<file path="src/rtl/dec3to8_pkg.sv">
// Shared types and helpers for the registered 3-to-8 decoder.
// Used by decoder_3to8_reg and dec3to8_onehot_chk.
package dec3to8_pkg;

  localparam int SEL_W = 3;
  localparam int OUT_W = 8;

  typedef logic [SEL_W-1:0] sel_t;
  typedef logic [OUT_W-1:0] onehot_t;

  function automatic onehot_t onehot_of(
    input sel_t sel
  );
    return onehot_t'(1) << sel;
  endfunction

  function automatic logic [3:0] popcount(
    input onehot_t v
  );
    logic [3:0] n;
    n = '0;
    for (int i = 0; i < OUT_W; i++) begin
      n = n + 4'(v[i]);
    end
    return n;
  endfunction

endpackage

</file>
<file path="src/rtl/dec3to8_onehot_chk.sv">
// Sticky invariant checker for the decoder register.
// Instantiated only when DEC3TO8_ONEHOT_CHECK_EN is defined.
module dec3to8_onehot_chk
  import dec3to8_pkg::*;
(
  input  logic    clk,
  input  logic    rst,
  input  logic    valid,
  input  onehot_t vec,
  output logic    err
);

  logic bad;

  always_comb begin
    bad = 1'b0;
    unique case (1'b1)
      valid:  bad = (popcount(vec) != 4'd1);
      !valid: bad = (vec != '0);
      default: bad = 1'b0;
    endcase
  end

  always_ff @(posedge clk or posedge rst) begin
    if (rst) begin
      err <= 1'b0;
    end else if (bad) begin
      err <= 1'b1;
    end
  end

endmodule

</file>
<file path="src/rtl/decoder_3to8_reg.sv">
// Registered 3-to-8 one-hot decoder with optional output inversion.
// DEC3TO8_ONEHOT_CHECK_EN adds a sticky one-hot invariant flag (err).
module decoder_3to8_reg
  import dec3to8_pkg::*;
#(
  parameter bit ACTIVE_LOW = 1'b0
) (
  input  logic         clk,
  input  logic         rst,
  input  logic         a,
  input  logic         b,
  input  logic         c,
  input  logic         en,
  output logic [7:0]   out,
`ifdef DEC3TO8_ONEHOT_CHECK_EN
  output logic         out_valid,
  output logic         err
`else
  output logic         out_valid
`endif
);

  sel_t    sel;
  onehot_t nxt_n;
  onehot_t out_n;

  assign sel = {a, b, c};

  always_comb begin
    nxt_n = '0;
    if (en) begin
      nxt_n = onehot_of(sel);
    end
  end

  // Disabled cycles clear the register rather than holding it.
  always_ff @(posedge clk or posedge rst) begin
    if (rst) begin
      out_n     <= '0;
      out_valid <= 1'b0;
    end else begin
      out_n     <= nxt_n;
      out_valid <= en;
    end
  end

  assign out = ACTIVE_LOW ? ~out_n : out_n;

`ifdef DEC3TO8_ONEHOT_CHECK_EN
  dec3to8_onehot_chk u_chk (
    .clk   (clk),
    .rst   (rst),
    .valid (out_valid),
    .vec   (out_n),
    .err   (err)
  );
`endif

endmodule

</file>
<file path="config.mk">
export PLATFORM = ihp-sg13g2
export DESIGN_NAME = decoder_3to8_reg
export DESIGN_NICKNAME = d
export VERILOG_FILES = /design/src/rtl/dec3to8_pkg.sv /design/src/rtl/dec3to8_onehot_chk.sv /design/src/rtl/decoder_3to8_reg.sv
export SDC_FILE = /design/constraint.sdc
export NUM_CORES = 1
export LEC_CHECK = 0
export BUFFER_PORTS_ARGS = -buffer_cell sg13g2_buf_4
export CORE_AREA = 18 18 81 84
export DETAILED_ROUTE_END_ITERATION = 10
export DIE_AREA = 0 0 99 102
export SLEW_MARGIN = 20
export SYNTH_ARGS = -nofsm -noshare
export SYNTH_HDL_FRONTEND = slang
export SYNTH_SLANG_ARGS = --single-unit
</file>
<file path="constraint.sdc">
create_clock -name clk -period 0.8 [get_ports clk]
set_clock_uncertainty 0.2 [all_clocks]
set_input_delay 0.24 -clock clk [delete_from_list [all_inputs] [get_ports clk]]
set_output_delay 0.24 -clock clk [all_outputs]
set_load 0.01 [all_outputs]
</file>
Yosys cells after proc, flatten, opt, wreduce, memory -nomap -nowiden
Cells that the tools add are included.

word-level totals
  logic and storage cells = 4
  input port bits = 6
  bits in registers = 9
  output and inout port bits = 9

cells by class
  shift-type cells = 1
  muxes and demuxes = 1

operator list
  cell                 count
  $mux 8               1
  $shl 1x3->8 const A  1

Depth between registers and ports, before layout
Gate-level depths: netlist of run 1.

  word-level depth = 2
  gate-level depth with buffers = 2
  gate-level depth less buffers = 2

Worst setup path before layout of run 1
OpenSTA, ideal clock, no wires.

  kind = input to register
  start = input port a
  end = register out_n[0] (netlist: out[0])
  arrival time = 405 ps
  data required time = 474 ps
  cell stages on the path = 2
  setup time = 126 ps
  path buffers = 0
  setup slack = 69 ps
  path through = nand2b_2 > nor3_2

on the way
  word-level cells in the longest chain between the ends = 2

RTL lines
  element               RTL line                source
  from (decl)           decoder_3to8_reg.sv:10  input logic a,
  $shl 1x3->8           dec3to8_pkg.sv:14       return onehot_t'(1) << sel;
  $mux 8                decoder_3to8_reg.sv:31  if (en) begin
  named net nxt_n[0]    decoder_3to8_reg.sv:24  onehot_t nxt_n;
  to (signal assigned)  decoder_3to8_reg.sv:42  out_n <= nxt_n;
  to (decl)             decoder_3to8_reg.sv:25  onehot_t out_n;

The timed path passes the listed nets, and every way through them passes these cells.

Final worst setup path of run 1
  start = register out_n[3] (netlist: out[3])
  end = output port out[3]

RTL lines
  element    RTL line                source
  to (decl)  decoder_3to8_reg.sv:14  output logic [7:0] out,

No word-level cell between the ends.

==> reports/results.tsv, run 1 <==
metric	value	unit
Metal2 usage in global routing	4.09	%
Overall Global Routing Usage	1.49	%
DR WL Metal3	420	um
Fillers	282	
Crit path max-delay family	flip-flops	
Syn Area/Cell	24.6	um2
vias per inst	4.36	
Detail Placement HPWL	853	um
flops & latches, synth	9	
pin slew with the least headroom to its limit	80.1	ps
Die Area	10100	um2
Mapped Area	566	um2
max-fanout violation count	0	
grt ovf	0	
Synth Warn #	1	
outcome	finished with violations	
share of Yosys cell area claimed by the top area cell type	77.9	%
Synth Instances	23	
Synth area leader	dfrbpq_1	
Final min period	865	ps
Initial Util	14.1	%
synth top area cells	dfrbpq_1 (78%), nor2_1 (7.7%), nand2b_1 (3.2%)	
via count	192	
cell chain of the critical path	buf_8	
hold path depth	2	
Netlist cell types	9	
Routed WL per cell	21.7	um
Worst Hold End	out[0]	
Num CTS Buffers	3	
Metal4 Wirelength	0	um
Critical Path End Type	output port	
Reg clk slew, reported paths	50	ps
largest net degree at the start of global routing	9	
Final period util	108	%
final number of hold-violating endpoints	0	
Final nets	51	
total power draw	0.863	mW
Syn Nets	29	
busiest grt layer	Metal2	
ANT nets after route	0	
area of the core	4010	um2
Port Buffers	14	
Metal3 GRT Util	2.08	%
Rows	17	
Pre-Repair DR Iteration Count	2	
Final GP Congestion	0.467	
hold bufs inserted after CTS	0	
CTS tree	built	
endpoints failing setup	9	
crit path kind	flop to output port	
Seq/Total Area, Yosys	77.9	%
global-route wire length before repair	1430	um
setup TNS	-537	ps
tap cells	0	
placed insts	40	
required time of the critical path	360	ps
CTS Sinks	9	
worst path bufs/invs	1	
Max stage delay on crit path	200	ps
fmax	1160	MHz
number of global-route vias before repair	214	
Metal4 Usage GRT	0	%
DRC	0	
clock root cell	buf_2	
most common cell after layout, fill and taps aside	buf_8	
unrepaired setup endpoints after global routing	yes	
Antenna diodes	0	
Hold Crit Start	c	
Die Y	102	um
final std cells w/o fill	44	
PD cells	929	nW/um2
initial DRC count	14	
max_slew headroom	96.8	%
most frequent cells in the layout	buf_8 (10), nor2_1 (6), buf_4 (5), dfrbpq_1 (5), dfrbpq_2 (4)	
wl on Metal2	535	um
max_cap viols	0	
Final Worst Setup Slack	-64.7	ps
failing checks	negative setup slack	
P_leak	201	nW
Crit-path slowest cell	dfrbpq_1	
Final Cell Area	929	um2
Worst Path Arrival	420	ps
placed cell areas	807	um2
H-tree depth	1	
IO Pins	15	
initial antenna violation count	0	
synthesis-to-layout area growth	64.1	%
Longest Clk Path Bufs	2	
CP startpoint kind	flop	
final wirelength	955	um
share of cells above drive strength 1	56.8	%
worst vdd ir	2.91	mV
worst min-delay path class	input port to flop	
die width	99	um
CP Max Fanout	1	
max-slew violations	0	
## flip-flops by register name, summed over array words and instances, names as in the netlist
| register | cells |
|---|---|
| out | 8 |
| out_valid | 1 |
## report_power, final
| part | switching, mW | internal [mW] |
|---|---|---|
| clock network | 0.0876 | 0.0779 |
| registers | 0.00419 | 0.621 |
| logic | 0.0251 | 0.0467 |
| total | 0.117 | 0.746 |
## cell families (layout without fill, tap and decap cells)
family / after synthesis / in the layout / synth area share (%)
flip-flops: 9 / 9 / 77.9
AND/OR/NAND/NOR: 13 / 13 / 21.2
buffers and inverters: 1 / 22 / 0.962
## cells in the mapped netlist (all sizes together)
cell type  n
inv        1
nor3       2
nor2       6
nand2b     3
nand2      2
dfrbpq     9
## metal layers
layer | vias to the layer above | part of all wire (%)
Metal5 | - | 0
Metal4 | 0 | 0
Metal3 | 0 | 44
Metal2 | 72 | 56
Metal1 | 120 | -
## final cells by class
cell class	count	area, um2	area share [%]
Multi-Input combinational cell	13	120	12.9
Clock buffer	3	27.2	2.93
Sequential cell	9	448	48.2
Clock inverter	1	5.44	0.586
Timing Repair Buffer	17	323	34.8
Inverter	1	5.44	0.586
## how the worst max path moves through the flow
stage          startpoint  endpoint  slack (ps)  cells past startpoint
3_3_place_gp            a    out[0]         -20                      3
3_5_place_dp            a    out[0]         -30                      3
5_1_grt            out[6]    out[6]         -90                      1
4_1_cts            out[3]    out[3]         -70                      1
6_report           out[3]    out[3]         -60                      1
2_1_floorplan         rst    out[0]          50                      1
## stage by stage
stage / setup slack [ps] / utilization [%] / hold slack (ps)
2_1_floorplan: 48.5 / - / 72.2
3_3_place_gp: -23.6 / 20.1 / 192
3_5_place_dp: -27.9 / 20.1 / 192
4_1_cts: -74.8 / 23.0 / 25.2
5_1_grt: -94.0 / 23.2 / 20.6
6_report: -64.7 / 23.2 / 29.0
## timing repair
action	in CTS	in global routing
gates resized for setup	9	4
endpoints found under the setup margin	9	9
setup buffers	0	0
No activity file was read; power rests on OpenSTA's default activity.
==> run 2: changes to the inputs <==
clock period = 0.95 ns   (was 0.8 ns; I/O delays follow)
==> reports/results.tsv, run 2 (same netlist as run 1, synthesis figures left out) <==
metric	value	unit
outcome	finished clean	
Post-CTS Setup Repair Bufs	0	
CP Depth	1	
most common cell after layout, fill and taps aside	buf_4	
CTS tree	built	
cell chain of the critical path	buf_4	
worst path bufs/invs	1	
required time of the critical path	460	ps
Final nets	49	
hold bufs inserted after CTS	0	
Port Buffers	14	
Worst Path Arrival	420	ps
max_cap viols	0	
max FFs per register	8	
DRC	0	
Critical Path End Type	output port	
CP Max Fanout	1	
IO Pins	15	
unrepaired setup endpoints after global routing	no	
pin slew with the least headroom to its limit	82.6	ps
vias per inst	4.67	
PD cells	859	nW/um2
Initial Util	14.1	%
ANT nets after route	0	
worst vdd ir	10.7	mV
H-tree depth	1	
P_leak	202	nW
Crit path max-delay family	flip-flops	
Rows	17	
DR WL Metal3	463	um
Hold Crit Start	en	
launch point of the worst path	out[0]	
wl on Metal2	482	um
crit path kind	flop to output port	
max-fanout violation count	0	
crit path capture	out[0]	
most frequent cells in the layout	buf_4 (14), dfrbpq_1 (9), nor2_1 (6)	
Max stage delay on crit path	180	ps
clock root cell	buf_2	
die width	99	um
endpoints failing setup	0	
tap cells	0	
Crit-path slowest cell	dfrbpq_1	
Final period util	95.6	%
Metal4 Wirelength	0	um
Die Area	10100	um2
worst min-delay path class	input port to flop	
synthesis-to-layout area growth	45.8	%
Antenna diodes	0	
via count	196	
Final min period	908	ps
initial antenna violation count	0	
global-route wire length before repair	1510	um
Num CTS Buffers	3	
fmax	1100	MHz
Longest Clk Path Bufs	2	
final number of hold-violating endpoints	0	
Die Y	102	um
setup TNS	0	ps
max-slew violations	0	
Overall Global Routing Usage	1.53	%
placed cell areas	793	um2
Final GP Congestion	0.467	
CTS Sinks	9	
Final Cell Area	826	um2
largest net degree at the start of global routing	9	
area of the core	4010	um2
final wirelength	945	um
initial DRC count	10	
share of cells above drive strength 1	50.0	%
number of global-route vias before repair	234	
Reg clk slew, reported paths	50	ps
Routed WL per cell	22.5	um
CP startpoint kind	flop	
grt ovf	0	
Pre-Repair DR Iteration Count	2	
max_slew headroom	96.7	%
CTS-repair resized insts	0	
[run 2: area by class of cell]
class / instances / area [um2]
Inverter: 1 / 5.44
Timing Repair Buffer: 15 / 227
Sequential cell: 9 / 441
Fill cell: 294 / 3180
Clock inverter: 1 / 5.44
Multi-Input combinational cell: 13 / 120
Clock buffer: 3 / 27.2
[run 2: report_power, final]
| part | total [mW] | internal, mW | switching [mW] |
|---|---|---|---|
| Sequential | 0.523 | 0.521 | 0.00179 |
| Clock | 0.137 | 0.0656 | 0.0712 |
| Combinational | 0.0491 | 0.0286 | 0.0205 |
| Total | 0.709 | 0.615 | 0.0935 |
[run 2: worst min path at each step]
stage,slack [ps],end,depth (start not counted)
global route,20,out_valid,1
detailed placement,190,out_valid,1
floorplan,120,out_valid,0
CTS,30,out_valid,1
finish,30,out_valid,1
global placement,190,out_valid,1
[run 2: through the flow]
| stage | power [mW] | util, % | hold slack (ps) | setup slack (ps) | cells |
|---|---|---|---|---|---|
| after global placement | 0.580 | 19.8 | 192 | 81.5 | 38 |
| after global routing | 0.731 | 20.6 | 18.7 | 0.760 | 42 |
| after detailed placement | 0.580 | 19.8 | 191 | 80.1 | 38 |
| after CTS | 0.715 | 20.6 | 27.9 | 29.3 | 42 |
| after floorplan | 0.545 | - | 117 | 153 | 23 |
| final | 0.709 | 20.6 | 30.7 | 41.6 | 42 |
[run 2: metal layers]
metal | track usage [%] | up-vias | share of wire [%]
Metal1 | - | 116 | -
Metal2 | 3.90 | 80 | 51
Metal3 | 2.38 | 0 | 49
Metal4 | 0 | 0 | 0
Metal5 | 0 | - | 0
==> run 3: changes to the inputs <==
CELL_PAD_IN_SITES_DETAIL_PLACEMENT = 0   (was default)
CELL_PAD_IN_SITES_GLOBAL_PLACEMENT = 2   (was default)
CTS_CLUSTER_SIZE = 8   (was default)
PLACE_DENSITY_LB_ADDON = 0.1   (was default)
==> reports/results.tsv, run 3 (same netlist as run 1, synthesis figures left out) <==
metric	value	unit
tap cells	0	
Top Layer Used	Metal3	
global-route wire length before repair	1600	um
most common cell after layout, fill and taps aside	buf_4	
worst path bufs/invs	1	
max_cap viols	0	
largest net degree at the start of global routing	7	
clock root cell	buf_2	
wl on Metal2	566	um
final std cells w/o fill	43	
CTS Sinks	9	
Critical Path End Type	output port	
worst min-delay path class	input port to flop	
CP Max Fanout	1	
Gate power share	7.0	%
grt ovf	0	
IO Pins	15	
Reg clk slew, reported paths	50	ps
die width	99	um
Net Switching	0.103	mW
max_slew headroom	96.7	%
Worst Path Arrival	430	ps
CP startpoint kind	flop	
DR WL Metal3	512	um
area of the core	4010	um2
Antenna diodes	0	
Metal4 Wirelength	0	um
Overall Global Routing Usage	1.71	%
required time of the critical path	460	ps
Final period util	96.5	%
share of cells above drive strength 1	53.5	%
internal power	0.616	mW
worst vdd ir	9.17	mV
Final GP Congestion	0.473	
Crit-path slowest cell	dfrbpq_1	
pin slew with the least headroom to its limit	82.5	ps
final number of hold-violating endpoints	0	
hold bufs inserted after CTS	0	
Rows	17	
Routed WL per cell	25.1	um
setup TNS	0	ps
Pre-Repair DR Iteration Count	2	
cell chain of the critical path	buf_4	
vias per inst	4.74	
initial antenna violation count	0	
synthesis-to-layout area growth	49.4	%
via count	204	
Hold Crit Start	en	
final wirelength	1080	um
Clock power frac	20.3	%
Initial Util	14.1	%
Final min period	917	ps
CTS tree	built	
ANT nets after route	0	
placed insts	39	
PD cells	851	nW/um2
max FFs per register	8	
most frequent cells in the layout	buf_4 (13), dfrbpq_1 (7), nor2_1 (6)	
Die Area	10100	um2
P_leak	202	nW
Die Y	102	um
crit path kind	flop to output port	
max-slew violations	0	
Crit path max-delay family	flip-flops	
DRC	0	
WHS	22.9	ps
endpoints failing setup	0	
Switching Fraction	14.3	%
number of global-route vias before repair	254	
Max stage delay on crit path	190	ps
Final nets	50	
CP Depth	1	
H-tree depth	1	
unrepaired setup endpoints after global routing	no	
max-fanout violation count	0	
Num CTS Buffers	3	
Worst Hold End	out_valid	
Longest Clk Path Bufs	2	
outcome	finished clean	
fmax	1090	MHz
Reg power frac	72.8	%
Port Buffers	14	
initial DRC count	22	
hold path depth	1	
## run 3: cell types whose count changed in the layout (fill, tap and decap cells not counted)
| cell | delta |
|---|---|
| dfrbpq_2 | +2 |
| buf_1 | +1 |
| dfrbpq_1 | -2 |
| buf_4 | -1 |
| buf_8 | +1 |
## run 3: power by group through the flow
stage | registers [mW] | logic (mW) | clock network [mW]
2_1_floorplan | 0.532 | 0.0129 | 0
3_3_place_gp | 0.530 | 0.0498 | 0
4_1_cts | 0.522 | 0.0497 | 0.152
5_1_grt | 0.523 | 0.0553 | 0.168
6_report | 0.524 | 0.0501 | 0.146
3_5_place_dp | 0.530 | 0.0495 | 0
## run 3: area by class of cell
type,count,area (um2)
multi-input combinational,13,120
fill,297,3160
sequential,9,445
timing repair buffer,16,243
inverter,1,5.44
clock inverter,1,5.44
clock buffer,3,27.2
## run 3: how the worst max path moves through the flow
stage | startpoint | to
2_1_floorplan | rst | out[0]
3_3_place_gp | a | out[0]
3_5_place_dp | a | out[0]
4_1_cts | out[3] | out[3]
5_1_grt | out[5] | out[5]
6_report | out[4] | out[4]
## run 3: per-layer routing
layer | GRT usage (%) | vias to the layer above
Metal2 | 4.14 | 85
Metal3 | 2.82 | 0
Metal5 | 0 | -
Metal1 | - | 119
Metal4 | 0 | 0
## run 3: metrics by stage
step                total power [mW]  utilization [%]  cell area, um2  setup slack, ps
global route                   0.746             21.1             846            0.447
global placement               0.580             19.7             791             71.5
CTS                            0.724             20.5             824             9.87
detailed placement             0.580             19.7             791             66.4
floorplan                      0.545                -             566              153
finish                         0.720             21.1             846             33.3
## run 3: timing repair
item / 4_1_cts / 5_1_grt
setup endpoints to repair: 0 / 2
setup buffers: 0 / 0
resized for setup: 0 / 4
